**config.mk**
```make
export PLATFORM = asap7
export DESIGN_NAME = msxbus_burst_bridge
export DESIGN_NICKNAME = d
export VERILOG_FILES = /design/src/rtl/msxbus_burst_bridge.sv
export SDC_FILE = /design/constraint.sdc
export NUM_CORES = 1
export LEC_CHECK = 0
export BUFFER_PORTS_ARGS = -buffer_cell BUFx2_ASAP7_75t_R
export CAP_MARGIN = 20
export CORE_ASPECT_RATIO = 1.4
export CORE_UTILIZATION = 52
export CORNER = WC
export DETAILED_ROUTE_END_ITERATION = 7
export PLACE_DENSITY = 0.87
export SYNTH_ARGS = -nofsm -noshare
export SYNTH_HDL_FRONTEND = slang
export SYNTH_SLANG_ARGS = --single-unit
```
**constraint.sdc**
```tcl
# times in ps, capacitances in fF
create_clock -name CLK -period 480 [get_ports CLK]
set_clock_uncertainty 10 [all_clocks]
set_input_delay 48 -clock CLK [delete_from_list [all_inputs] [get_ports CLK]]
set_output_delay 48 -clock CLK [all_outputs]
set_load 2 [all_outputs]
```
**src/rtl/msxbus_burst_bridge.sv**
```systemverilog
// Host byte-stream to MSX cartridge bus engine: CS-framed command/address/data bytes become timed mem/io cycles.
// Define MSXBUS_BURST_EN to honour the burst flag, the LEN byte and per-beat address auto-increment.
module msxbus_burst_bridge #(
  parameter int SLOTS     = 2,
  parameter int T_SETUP   = 2,
  parameter int T_STROBE  = 6,
  parameter int T_RECOVER = 2,
  parameter int WAIT_MAX  = 1023
) (
  input  logic             CLK,
  input  logic             RST,
  input  logic             CS,
  input  logic             HSTB,
  input  logic [7:0]       HDATA,
  output logic [7:0]       ROUT,
  output logic             RVALID,
  output logic             BUSY,
  output logic             ERR,
  input  logic             WAIT_n,
  input  logic [7:0]       DATA_I,
  output logic [7:0]       DATA_O,
  output logic             DATA_OE,
  output logic [15:0]      ADDR,
  output logic             RD_n,
  output logic             WR_n,
  output logic             MREQ_n,
  output logic             IORQ_n,
  output logic [SLOTS-1:0] SLTSL_n
);

  localparam int WW   = $clog2(WAIT_MAX + 1);
  localparam int TMAX = (T_SETUP > T_STROBE) ?
                        ((T_SETUP > T_RECOVER) ? T_SETUP : T_RECOVER) :
                        ((T_STROBE > T_RECOVER) ? T_STROBE : T_RECOVER);
  localparam int PW   = $clog2(TMAX + 1);

  typedef enum logic [2:0] {
    S_IDLE, S_HDR_L, S_HDR_H, S_LEN, S_WDATA, S_SETUP, S_STROBE, S_RECOVER
  } state_t;

  state_t state_reg, state_next;

  logic          cs_reg, hstb_reg;
  logic [7:0]    hdata_reg;
  logic          wait_s1_reg, wait_s2_reg;
  logic [1:0]    op_reg;
  logic [2:0]    slot_reg;
  logic [15:0]   addr_reg;
  logic [7:0]    wdata_reg, rdata_reg, rout_reg;
  logic          rd_done_reg, rvalid_reg, err_reg, abort_reg;
  logic [PW-1:0] cnt_reg;
  logic [WW-1:0] wait_cnt_reg;
`ifdef MSXBUS_BURST_EN
  logic          burst_reg;
  logic [8:0]    beats_reg;
`endif

  logic             host_byte, is_write, is_io, phase_last, wait_expired, last_beat;
  logic [SLOTS-1:0] slot_sel;

  assign host_byte    = hstb_reg & ~cs_reg;
  assign is_write     = op_reg[0];
  assign is_io        = op_reg[1];
  assign wait_expired = (wait_cnt_reg == WW'(WAIT_MAX));
`ifdef MSXBUS_BURST_EN
  assign last_beat    = (beats_reg == 9'd1);
`else
  assign last_beat    = 1'b1;
`endif

  // Out-of-range slot numbers match no decoder, leaving every select high (open-bus access).
  for (genvar gi = 0; gi < SLOTS; gi++) begin : g_slot
    assign slot_sel[gi] = ~(slot_reg == 3'(gi));
  end

  always_comb begin
    phase_last = 1'b0;
    case (state_reg)
      S_SETUP:   phase_last = (cnt_reg == PW'(T_SETUP - 1));
      S_STROBE:  phase_last = (cnt_reg == PW'(T_STROBE - 1));
      S_RECOVER: phase_last = (cnt_reg == PW'(T_RECOVER - 1));
      default:   phase_last = 1'b0;
    endcase
  end

  always_ff @(posedge CLK) begin
    if (RST) state_reg <= S_IDLE;
    else     state_reg <= state_next;
  end

  always_comb begin
    state_next = state_reg;
    case (state_reg)
      S_IDLE:  if (host_byte) state_next = S_HDR_L;
      S_HDR_L: if (cs_reg) state_next = S_IDLE;
               else if (hstb_reg) state_next = S_HDR_H;
      S_HDR_H: if (cs_reg) state_next = S_IDLE;
               else if (hstb_reg) begin
                 state_next = is_write ? S_WDATA : S_SETUP;
`ifdef MSXBUS_BURST_EN
                 if (burst_reg) state_next = S_LEN;
`endif
               end
      S_LEN:   if (cs_reg) state_next = S_IDLE;
               else if (hstb_reg) state_next = is_write ? S_WDATA : S_SETUP;
      S_WDATA: if (cs_reg) state_next = S_IDLE;
               else if (hstb_reg) state_next = S_SETUP;
      S_SETUP: if (cs_reg) state_next = S_RECOVER;
               else if (phase_last) state_next = S_STROBE;
      // Strobe ends once the minimum is met and WAIT is released, or the wait budget runs out.
      S_STROBE: if (cs_reg || (phase_last && (wait_s2_reg || wait_expired)))
                  state_next = S_RECOVER;
      S_RECOVER: if (phase_last) begin
                   if (abort_reg || cs_reg || last_beat) state_next = S_IDLE;
                   else state_next = is_write ? S_WDATA : S_SETUP;
                 end
      default: state_next = S_IDLE;
    endcase
  end

  always_comb begin
    RD_n    = 1'b1;
    WR_n    = 1'b1;
    MREQ_n  = 1'b1;
    IORQ_n  = 1'b1;
    SLTSL_n = '1;
    DATA_OE = 1'b0;
    if (state_reg == S_SETUP || state_reg == S_STROBE) begin
      MREQ_n  = is_io;
      IORQ_n  = ~is_io;
      SLTSL_n = is_io ? '1 : slot_sel;
      DATA_OE = is_write;
      if (state_reg == S_STROBE) begin
        RD_n = is_write;
        WR_n = ~is_write;
      end
    end
  end

  assign BUSY   = (state_reg != S_IDLE);
  assign ADDR   = addr_reg;
  assign DATA_O = wdata_reg;
  assign ROUT   = rout_reg;
  assign RVALID = rvalid_reg;
  assign ERR    = err_reg;

  always_ff @(posedge CLK) begin
    if (RST) begin
      cs_reg       <= 1'b1;
      hstb_reg     <= 1'b0;
      hdata_reg    <= '0;
      wait_s1_reg  <= 1'b1;
      wait_s2_reg  <= 1'b1;
      op_reg       <= '0;
      slot_reg     <= '0;
      addr_reg     <= '0;
      wdata_reg    <= '0;
      rdata_reg    <= '0;
      rout_reg     <= '0;
      rd_done_reg  <= 1'b0;
      rvalid_reg   <= 1'b0;
      err_reg      <= 1'b0;
      abort_reg    <= 1'b0;
      cnt_reg      <= '0;
      wait_cnt_reg <= '0;
`ifdef MSXBUS_BURST_EN
      burst_reg    <= 1'b0;
      beats_reg    <= 9'd1;
`endif
    end else begin
      cs_reg      <= CS;
      hstb_reg    <= HSTB;
      hdata_reg   <= HDATA;
      wait_s1_reg <= WAIT_n;
      wait_s2_reg <= wait_s1_reg;
      rd_done_reg <= 1'b0;
      rvalid_reg  <= rd_done_reg;
      if (rd_done_reg) rout_reg <= rdata_reg;

      if (state_next != state_reg) cnt_reg <= '0;
      else if (!phase_last)        cnt_reg <= cnt_reg + PW'(1);

      if (state_reg != S_STROBE) wait_cnt_reg <= '0;
      else if (phase_last && !wait_s2_reg && !wait_expired)
        wait_cnt_reg <= wait_cnt_reg + WW'(1);

      case (state_reg)
        S_IDLE: begin
          abort_reg <= 1'b0;
          if (host_byte) begin
            op_reg   <= hdata_reg[7:6];
            slot_reg <= hdata_reg[5:3];
            err_reg  <= 1'b0;
`ifdef MSXBUS_BURST_EN
            burst_reg <= hdata_reg[2];
            beats_reg <= 9'd1;
`endif
          end
        end
        S_HDR_L: if (host_byte) addr_reg[7:0]  <= hdata_reg;
        S_HDR_H: if (host_byte) addr_reg[15:8] <= hdata_reg;
`ifdef MSXBUS_BURST_EN
        S_LEN:   if (host_byte) beats_reg <= (hdata_reg == 8'd0) ? 9'd256 : {1'b0, hdata_reg};
`endif
        S_WDATA: if (host_byte) wdata_reg <= hdata_reg;
        S_SETUP: if (cs_reg) abort_reg <= 1'b1;
        S_STROBE: begin
          if (cs_reg) abort_reg <= 1'b1;
          else if (phase_last) begin
            if (wait_s2_reg) begin
              if (!is_write) begin
                rdata_reg   <= DATA_I;
                rd_done_reg <= 1'b1;
              end
            end else if (wait_expired) begin
              err_reg   <= 1'b1;
              abort_reg <= 1'b1;
            end
          end
        end
        S_RECOVER: begin
          if (cs_reg) abort_reg <= 1'b1;
`ifdef MSXBUS_BURST_EN
          // I/O ports live in ADDR[7:0]; the upper byte is held across an I/O burst.
          if (state_next == S_WDATA || state_next == S_SETUP) begin
            beats_reg <= beats_reg - 9'd1;
            addr_reg  <= is_io ? {addr_reg[15:8], addr_reg[7:0] + 8'd1} : addr_reg + 16'd1;
          end
`endif
        end
        default: ;
      endcase
    end
  end

endmodule

```
# Yosys cells after proc, flatten, opt, wreduce, memory -nomap -nowiden
# Cells that the tools add are included.
# word_totals
input_bits	21
elab_cells	100
out_inout_bits	42
regBits	76
# op_classes
addsub	2
n_bitwise	9
n_mux	30
n_reduce_logical	23
eq_ne	18
# op_table
operator	n
$mux 3	11
$pmux 3 s7	1
$eq 3x3->1 const B	5
$mux 1	14
$add 10x1->10 const B	1
$eq 10x10->1 const B	1
$ne 2x2->1 const B	5
$eq 3x1->1 const B	3
$not 1->1	8
$reduce_and 2->1	4
$reduce_or 2->1	4
$eq 3x2->1 const B	2
$logic_not 3->1	2
$reduce_and 6->1	1
$reduce_and 5->1	1
$reduce_or 5->1	1
$mux 2	2
$pmux 1 s2	2
$add 3x1->3 const B	1
$logic_and 1x1->1	3
$logic_or 1x1->1	3
$ne 3x3->1	1
$ne 3x3->1 const B	1
$reduce_bool 3->1	1
3 further kinds	4

# Logic depth before layout (Yosys ltp)
# Gate-level depths: netlist (run 1).
# logic_depth
word_depth	9
mapped_depth	9
mapped_depth_nobuf	6

# Worst setup path before layout (run 1)
# No wires, ideal clock.
# synth_timing
path_kind	reg-to-reg
startpoint	reg cnt_reg[1]
endpoint	reg rdata_reg[7]
required_time_ps	442.7
period_less_slack_ps	480.4
path_slack_ps	-0.4
stages_incl_launch_ff	10
arrival_time_ps	443.1
cell_sequence	DFFHQNx1 -> INVx1 -> OR3x2 -> OR5x1 -> OR3x1 -> BUFx6f -> BUFx12f -> NAND2x1 -> OA211x2 -> BUFx3
# synth_between
elab_chain_len	3
# synth_rtl
item	line_no	rtl
from (decl)	51	logic [PW-1:0] cnt_reg;
from (signal assigned)	181	else if (!phase_last) cnt_reg <= cnt_reg + PW'(1);
$eq 3x3->1 or $eq 3x1->1 (tied branches)	80, 79, 81	
$pmux 1 s2 *	78	case (state_reg)
$reduce_and 5->1 (no line) *	n/a	
to (signal assigned)	158	rdata_reg <= '0;
to (signal assigned)	212	rdata_reg <= DATA_I;
to (decl)	49	logic [7:0] wdata_reg, rdata_reg, rout_reg;
# Every way passes the cells marked *; elsewhere a longest branch is shown, timed or not.
# A chain may end at the register's enable or synchronous reset.

# Worst setup path in the final report (run 1)
# layout_timing
startpoint	reg state_reg[1]
endpoint	out WR_n
# layout_between
elab_chain_len	3
# layout_rtl
item	line_no	rtl
from (decl)	41	state_t state_reg, state_next;
from (signal assigned)	88	else state_reg <= state_next;
$eq 3x3->1, on equally long branches	128, 133	
$mux 1 or $logic_or 1x1->1 (tied branches)	133, 128	
$mux 1 *	128	if (state_reg == S_SETUP || state_reg == S_STROBE) begin
to (decl)	25	output logic WR_n,
# Marks and branches as above.

==> metrics.json, run 1 <==
{
  "outcome": {"value": "finished clean"},
  "synth-seq-cells": {"value": 76},
  "comb_power_share": {"value": 0.071},
  "netSwitchingFraction": {"value": 0.226},
  "critical_path.startpoint_type": {"value": "flip-flop"},
  "vdd_ir_drop_max": {"value": 0.00171, "unit": "V"},
  "synth_comb_area_leader": {"value": "simple AND/OR/NAND/NOR gates"},
  "dpl.cell_count": {"value": 519},
  "startpoint": {"value": "state_reg[1]"},
  "finalWirelength": {"value": 890, "unit": "µm"},
  "tritoncts": {"value": "built"},
  "synthCells": {"value": 421},
  "achievable-frequency": {"value": 2.15, "unit": "GHz"},
  "drt-pass1-iter-count": {"value": 3},
  "drv.max_cap_violation_count": {"value": 0},
  "timing.critical_path.fanout_max": {"value": 7},
  "synth_compound_area_frac": {"value": 0.171},
  "die_area": {"value": 145, "unit": "µm²"},
  "top_level_ports": {"value": 63},
  "antenna-diode-count": {"value": 0},
  "dieHeight": {"value": 13.8, "unit": "µm"},
  "async_reset_ff_frac": {"value": 0},
  "final_net_count": {"value": 502},
  "slew_headroom": {"value": 0.337},
  "post_synth_xor_area_fraction": {"value": 0.0154},
  "holdCritStartpoint": {"value": "WAIT_n"},
  "final_hold_violations": {"value": 0},
  "wl_per_cell": {"value": 1.56, "unit": "µm"},
  "avgViaCountPerCell": {"value": 6.20},
  "synth-warning-count": {"value": 1},
  "switching_power": {"value": 0.0574, "unit": "mW"},
  "rsz0062_at_grt": {"value": "no"},
  "clockBufferDepth": {"value": 2},
  "largest_register_ffs": {"value": 16},
  "syn-cell-area": {"value": 52.0, "unit": "µm²"},
  "seq_area_frac_synth": {"value": 0.426},
  "htreeDepth": {"value": 3},
  "gp_routability_congestion": {"value": 0.557},
  "endpoint_kind": {"value": "output pin"},
  "post_synth_fa_ha_maj_area_fraction": {"value": 0},
  "cts_made_buffers": {"value": 9},
  "post_layout_nonfiller_instances": {"value": 571},
  "postSynthNetCount": {"value": 442},
  "launch_point_of_the_worst_reg_to_reg_path": {"value": "state_reg[0]"},
  "fin_crit": {"value": 465, "unit": "ps"},
  "fp.coreArea": {"value": 97.8, "unit": "µm²"},
  "first_global_vias": {"value": 3338},
  "setup_tns": {"value": 0, "unit": "ps"},
  "worstHoldPathType": {"value": "input port to flip-flop"},
  "share_of_layout_cells_above_drive_strength_1": {"value": 0.478},
  "cts.reportedPaths.clkPinSlew": {"value": 33, "unit": "ps"},
  "clkSinkCount": {"value": 76},
  "drtAntennaViolNets": {"value": 0},
  "power-per-cell-area": {"value": 4280, "unit": "mW/mm²"},
  "clock_power_share": {"value": 0.337},
  "synth_cell_type_count": {"value": 34},
  "via_count": {"value": 3542},
  "setup_violations": {"value": 0},
  "io_buffers": {"value": 62},
  "insertion_delay": {"value": 91, "unit": "ps"},
  "floorplan.die.width": {"value": 10.5, "unit": "µm"},
  "crit_arrival": {"value": 407, "unit": "ps"},
  "initial_core_util": {"value": 0.532},
  "final_critical_path_setup_slack": {"value": 15.2, "unit": "ps"},
  "grt_start_max_net_pins": {"value": 41},
  "synthToLayoutAreaGrowth": {"value": 14.2, "unit": "%"},
  "place_ws": {"value": 30.3, "unit": "ps"},
  "num_rows": {"value": 43},
  "yosys.area_share.simple": {"value": 0.226},
  "intPower": {"value": 0.196, "unit": "mW"},
  "finalCritPeriodShare": {"value": 0.968},
  "main_synth_ff_type": {"value": "DFFHQNx1_ASAP7_75t_R"},
  "cellLeakagePower": {"value": 815, "unit": "nW"},
  "timing.final.max_slew_violations": {"value": 0},
  "dpl.hpwl": {"value": 666, "unit": "µm"},
  "first_iter_violations": {"value": 78},
  "remaining_drc_errors": {"value": 0},
  "crit_required": {"value": 422, "unit": "ps"},
  "worst-setup-path-type": {"value": "flip-flop to output pin"},
  "clock_root_buffer": {"value": "BUFx4_ASAP7_75t_R"},
  "worst_pin_slew": {"value": 212, "unit": "ps"},
  "sequentialPowerShare": {"value": 0.592},
  "combined_global_route_utilization_of_all_metal_layers": {"value": 0.0759},
  "postSynthAreaPerCell": {"value": 0.124, "unit": "µm²"},
  "globalRoute.totalOverflow": {"value": 0},
  "grt_pass1_wl": {"value": 1440, "unit": "µm"}
}
==> final timing paths <==
kind,to,slack (ps),depth (start not counted)
worst min register to register,wait_s2_reg,59,1
worst min-delay path,wait_s1_reg,7,3
worst max-delay path,WR_n,15,5
worst max register to register,rdata_reg[1],20,8
==> synthesized netlist by cell type (5+ instances only) <==
library cell,instances,area (µm²)
OR2x2_ASAP7_75t_R,6,0.525
OA21x2_ASAP7_75t_R,6,0.612
NAND2x1_ASAP7_75t_R,41,3.59
BUFx3_ASAP7_75t_R,8,0.700
OA211x2_ASAP7_75t_R,49,5.72
AO21x1_ASAP7_75t_R,9,0.787
DFFHQNx1_ASAP7_75t_R,76,22.2
INVx1_ASAP7_75t_R,65,2.84
NOR2x1_ASAP7_75t_R,7,0.612
AND2x2_ASAP7_75t_R,20,1.75
OR4x1_ASAP7_75t_R,6,0.612
BUFx2_ASAP7_75t_R,55,4.01
OR3x1_ASAP7_75t_R,26,2.27
XOR2x2_ASAP7_75t_R,5,0.802
AND3x1_ASAP7_75t_R,9,0.787
==> power by group through the flow <==
stage / Combinational (mW) / Clock [mW] / Sequential [mW]
2_1_floorplan: 0.0112 / 0 / 0.157
3_3_place_gp: 0.0144 / 0 / 0.156
3_5_place_dp: 0.0146 / 0 / 0.156
4_1_cts: 0.0179 / 0.0868 / 0.150
5_1_grt: 0.0189 / 0.0914 / 0.150
6_report: 0.0181 / 0.0856 / 0.150
==> stage by stage <==
stage                     utilization  instance area (µm²)  total power, mW  hold WS [ps]
after detailed placement        0.562                 54.9            0.171          58.9
final                           0.608                 59.4            0.254          6.64
after global placement          0.562                 54.9            0.171          58.9
after global routing            0.608                 59.4            0.261         0.565
after floorplan                     -                 52.0            0.168          47.6
after CTS                       0.603                 59.0            0.255          2.97
==> area by class of cell <==
type | instances | area (µm²)
clock buffer | 11 | 1.20
timing repair buffer | 117 | 8.82
sequential | 76 | 22.2
tap | 86 | 2.51
inverter | 66 | 2.93
multi-input combinational | 211 | 21.5
fill | 506 | 38.4
clock inverter | 4 | 0.292
==> critical path, stage by stage, from the launching register on <==
cell	delay, ps
DFFHQNx1_ASAP7_75t_R	94
BUFx3_ASAP7_75t_R	40
BUFx2_ASAP7_75t_R	42
OR3x1_ASAP7_75t_R	62
OR2x2_ASAP7_75t_R	44
BUFx2_ASAP7_75t_R	34
==> cells by family (layout without fill, tap and decap cells) <==
family                 Yosys count  after routing
AO/OA/AOI/OAI                   77             77
buffers and inverters          134            198
AND/OR/NAND/NOR                129            129
XOR/XNOR                         5              5
flip-flops                      76             76
==> per-layer routing <==
layer	GRT usage	part of all wire	routed length [µm]	vias to the layer above
M5	0.0336	0.046	41	0
M6	0	0	0	0
M1	-	-	-	1465
M2	0.155	0.35	313	1843
M3	0.156	0.51	455	194
M4	0.0270	0.090	80	40
M7	0	0	0	-
==> layout by cell type, fill, tap and decap left out, drive strengths merged <==
| master | Yosys | layout |
|---|---|---|
| XOR2 | 5 | 5 |
| AND3 | 9 | 9 |
| AO221 | 2 | 2 |
| AOI21 | 2 | 2 |
| AO21 | 9 | 9 |
| OA211 | 49 | 49 |
| BUF | 68 | 128 |
| NOR2 | 7 | 7 |
| DFFHQN | 76 | 76 |
| OR4 | 10 | 10 |
| OR2 | 6 | 6 |
| NAND2 | 41 | 41 |
| AND5 | 1 | 1 |
| AOI211 | 1 | 1 |
| AO211 | 1 | 1 |
| AO32 | 1 | 1 |
| AND2 | 20 | 20 |
| OA21 | 6 | 6 |
| OR5 | 3 | 3 |
| AND4 | 5 | 5 |
| AOI22 | 1 | 1 |
| OR3 | 27 | 27 |
| INV | 66 | 70 |
| AO22 | 1 | 1 |
| OAI21 | 4 | 4 |
==> what timing repair did <==
item,CTS,global route
endpoints found under the hold margin,23,1
pin swaps,1,3
setup buffers,4,3
endpoints found under the setup margin,5,7
resized for setup,6,5
hold buffers,29,1
(Power assumes the default switching activity.)
==> run 2, diff against run 1 <==
--- a/config.mk
+++ b/config.mk
@@ -7,11 +7,13 @@
 export LEC_CHECK = 0
 export BUFFER_PORTS_ARGS = -buffer_cell BUFx2_ASAP7_75t_R
 export CAP_MARGIN = 20
+export CELL_PAD_IN_SITES_DETAIL_PLACEMENT = 1
+export CELL_PAD_IN_SITES_GLOBAL_PLACEMENT = 1
 export CORE_ASPECT_RATIO = 1.4
-export CORE_UTILIZATION = 52
+export CORE_UTILIZATION = 40
 export CORNER = WC
 export DETAILED_ROUTE_END_ITERATION = 7
-export PLACE_DENSITY = 0.87
+export PLACE_DENSITY = 0.86
 export SYNTH_ARGS = -nofsm -noshare
 export SYNTH_HDL_FRONTEND = slang
 export SYNTH_SLANG_ARGS = --single-unit
==> constraint.sdc (replaced) <==
# times in ps, capacitances in fF
create_clock -name CLK -period 420 [get_ports CLK]
set_clock_uncertainty 10 [all_clocks]
set_input_delay 42 -clock CLK [delete_from_list [all_inputs] [get_ports CLK]]
set_output_delay 42 -clock CLK [all_outputs]
set_load 2 [all_outputs]
==> metrics.json, run 2 (synthesis gave the netlist of run 1 again) <==
{
  "outcome": {"value": "complete, but fails checks"},
  "failed_checks": {"value": "setup timing"},
  "drt-pass1-iter-count": {"value": 4},
  "drtAntennaViolNets": {"value": 0},
  "num_rows": {"value": 49},
  "min_delay_path_depth": {"value": 3},
  "rsz0062_at_grt": {"value": "yes"},
  "critical_path.startpoint_type": {"value": "flip-flop"},
  "htreeDepth": {"value": 3},
  "final_hold_violations": {"value": 0},
  "final_net_count": {"value": 538},
  "layout_common_cells": {"value": "BUFx2_ASAP7_75t_R, DFFHQNx1_ASAP7_75t_R, INVx1_ASAP7_75t_R"},
  "avgViaCountPerCell": {"value": 6.28},
  "crit_arrival": {"value": 400, "unit": "ps"},
  "cellLeakagePower": {"value": 936, "unit": "nW"},
  "via_count": {"value": 3894},
  "first_global_vias": {"value": 3847},
  "cts_made_buffers": {"value": 9},
  "worst_hold_slack": {"value": 2.43, "unit": "ps"},
  "comb_power_share": {"value": 0.067},
  "fillerInstances": {"value": 848},
  "regToRegSetupSlack": {"value": -31, "unit": "ps"},
  "drv.max_cap_violation_count": {"value": 0},
  "setup_violations": {"value": 27},
  "antenna-diode-count": {"value": 0},
  "initial_core_util": {"value": 0.409},
  "first_iter_violations": {"value": 98},
  "cts.reportedPaths.clkPinSlew": {"value": 34, "unit": "ps"},
  "grt_start_max_net_pins": {"value": 33},
  "worst_hold_path.endpoint": {"value": "state_reg[0]"},
  "finalWirelength": {"value": 1200, "unit": "µm"},
  "launch_point_of_the_worst_reg_to_reg_path": {"value": "state_reg[1]"},
  "timing.critical_path.fanout_max": {"value": 3},
  "wl_per_cell": {"value": 1.94, "unit": "µm"},
  "combined_global_route_utilization_of_all_metal_layers": {"value": 0.0780},
  "slew_headroom": {"value": 0.309},
  "clock_power_share": {"value": 0.423},
  "tritoncts": {"value": "built"},
  "gp_routability_congestion": {"value": 0.529},
  "insertion_delay": {"value": 92, "unit": "ps"},
  "dieHeight": {"value": 15.5, "unit": "µm"},
  "timing.final.max_slew_violations": {"value": 0},
  "io_buffers": {"value": 62},
  "switching_power": {"value": 0.0692, "unit": "mW"},
  "worst_pin_slew": {"value": 221, "unit": "ps"},
  "clkSinkCount": {"value": 76},
  "die_area": {"value": 180, "unit": "µm²"},
  "vdd_ir_drop_max": {"value": 0.00188, "unit": "V"},
  "crit_required": {"value": 368, "unit": "ps"},
  "layout.cells.most_common": {"value": "BUFx2_ASAP7_75t_R"},
  "sequentialPowerShare": {"value": 0.510},
  "synthToLayoutAreaGrowth": {"value": 24.1, "unit": "%"},
  "worst_flop_to_flop_path_endpoint": {"value": "wait_cnt_reg[6]"},
  "startpoint": {"value": "state_reg[0]"},
  "clockBufferDepth": {"value": 2},
  "grt_pass1_wl": {"value": 1820, "unit": "µm"},
  "ff2ff_path_depth": {"value": 6},
  "intPower": {"value": 0.267, "unit": "mW"},
  "largest_register_ffs": {"value": 16},
  "fp.coreArea": {"value": 127, "unit": "µm²"},
  "dpl.hpwl": {"value": 788, "unit": "µm"},
  "remaining_drc_errors": {"value": 0},
  "endpoint_kind": {"value": "output pin"},
  "finalCritPeriodShare": {"value": 1.08},
  "holdCritStartpoint": {"value": "RST"},
  "top_level_ports": {"value": 63},
  "share_of_layout_cells_above_drive_strength_1": {"value": 0.531},
  "power": {"value": 0.337, "unit": "mW"},
  "power-per-cell-area": {"value": 5220, "unit": "mW/mm²"},
  "fin_crit": {"value": 452, "unit": "ps"},
  "worstHoldPathType": {"value": "input port to flip-flop"},
  "netSwitchingFraction": {"value": 0.205},
  "final_critical_path_setup_slack": {"value": -32.2, "unit": "ps"},
  "achievable-frequency": {"value": 2.21, "unit": "GHz"},
  "worst-setup-path-type": {"value": "flip-flop to output pin"},
  "floorplan.die.width": {"value": 11.6, "unit": "µm"},
  "globalRoute.totalOverflow": {"value": 0},
  "clock_root_buffer": {"value": "BUFx4_ASAP7_75t_R"}
}
==> run 2: cell count changes in the layout (fill, tap and decap cells not counted), sizes merged <==
cell  change
BUF      +41
INV       -4
==> run 2: critical path: stages, from the launching register on <==
cell,delay (ps)
DFFHQNx1_ASAP7_75t_R,93
INVx2_ASAP7_75t_R,23
BUFx2_ASAP7_75t_R,41
NAND2x2_ASAP7_75t_R,18
AOI21x1_ASAP7_75t_R,22
AND4x1_ASAP7_75t_R,58
NAND2x1_ASAP7_75t_R,19
BUFx3_ASAP7_75t_R,32
==> run 2: worst max-delay path by stage <==
stage / end / slack [ps] / depth (start not counted)
floorplan: rdata_reg[7] / -55 / 9
global placement: cnt_reg[0] / -3 / 6
detailed placement: wait_cnt_reg[6] / -8 / 5
CTS: SLTSL_n[0] / -33 / 7
global route: SLTSL_n[0] / -49 / 7
finish: SLTSL_n[0] / -32 / 7
==> run 2: stage by stage <==
step | std cells | setup slack (ps) | util | TNS (ps) | cell area [µm²]
4_1_cts | 614 | -33.1 | 0.500 | -416 | 63.6
3_3_place_gp | 551 | -3.42 | 0.449 | -4.76 | 57.1
6_report | 620 | -32.2 | 0.508 | -484 | 64.6
3_5_place_dp | 551 | -7.95 | 0.449 | -53.2 | 57.1
2_1_floorplan | 421 | -55.4 | - | -393 | 52.3
5_1_grt | 620 | -48.8 | 0.508 | -730 | 64.6
==> run 2: layer usage <==
layer	up-vias	GRT usage	wire [µm]
M3	184	0.178	666
M7	-	0	0
M4	46	0.0195	75
M5	0	0.0338	51
M1	1538	-	-
M2	2126	0.144	410
M6	0	0	0
==> run 2: layout make-up <==
type | count | area, µm² | share of cell area
clock buffer | 16 | 2.36 | 0.0366
inverter | 66 | 2.93 | 0.0454
multi-input combinational | 211 | 22.1 | 0.343
sequential | 76 | 22.2 | 0.343
tap | 98 | 2.86 | 0.0443
timing repair buffer | 153 | 12.1 | 0.188
==> run 2: power by group through the flow <==
stage,Combinational (mW),Clock [mW],Sequential [mW]
after CTS,0.0219,0.143,0.172
final,0.0227,0.142,0.172
after global routing,0.0236,0.147,0.172
after floorplan,0.0128,0,0.179
after detailed placement,0.0177,0,0.179
after global placement,0.0173,0,0.178
==> run 2: repair_timing <==
| action | in CTS | in global routing |
|---|---|---|
| gates resized for setup | 24 | 13 |
| pin swaps | 18 | 10 |
| setup buffers | 13 | 8 |
| cloned | 2 | 0 |
| hold buffers | 32 | 0 |
| endpoints found under the hold margin | 22 | 0 |
| endpoints found under the setup margin | 19 | 47 |
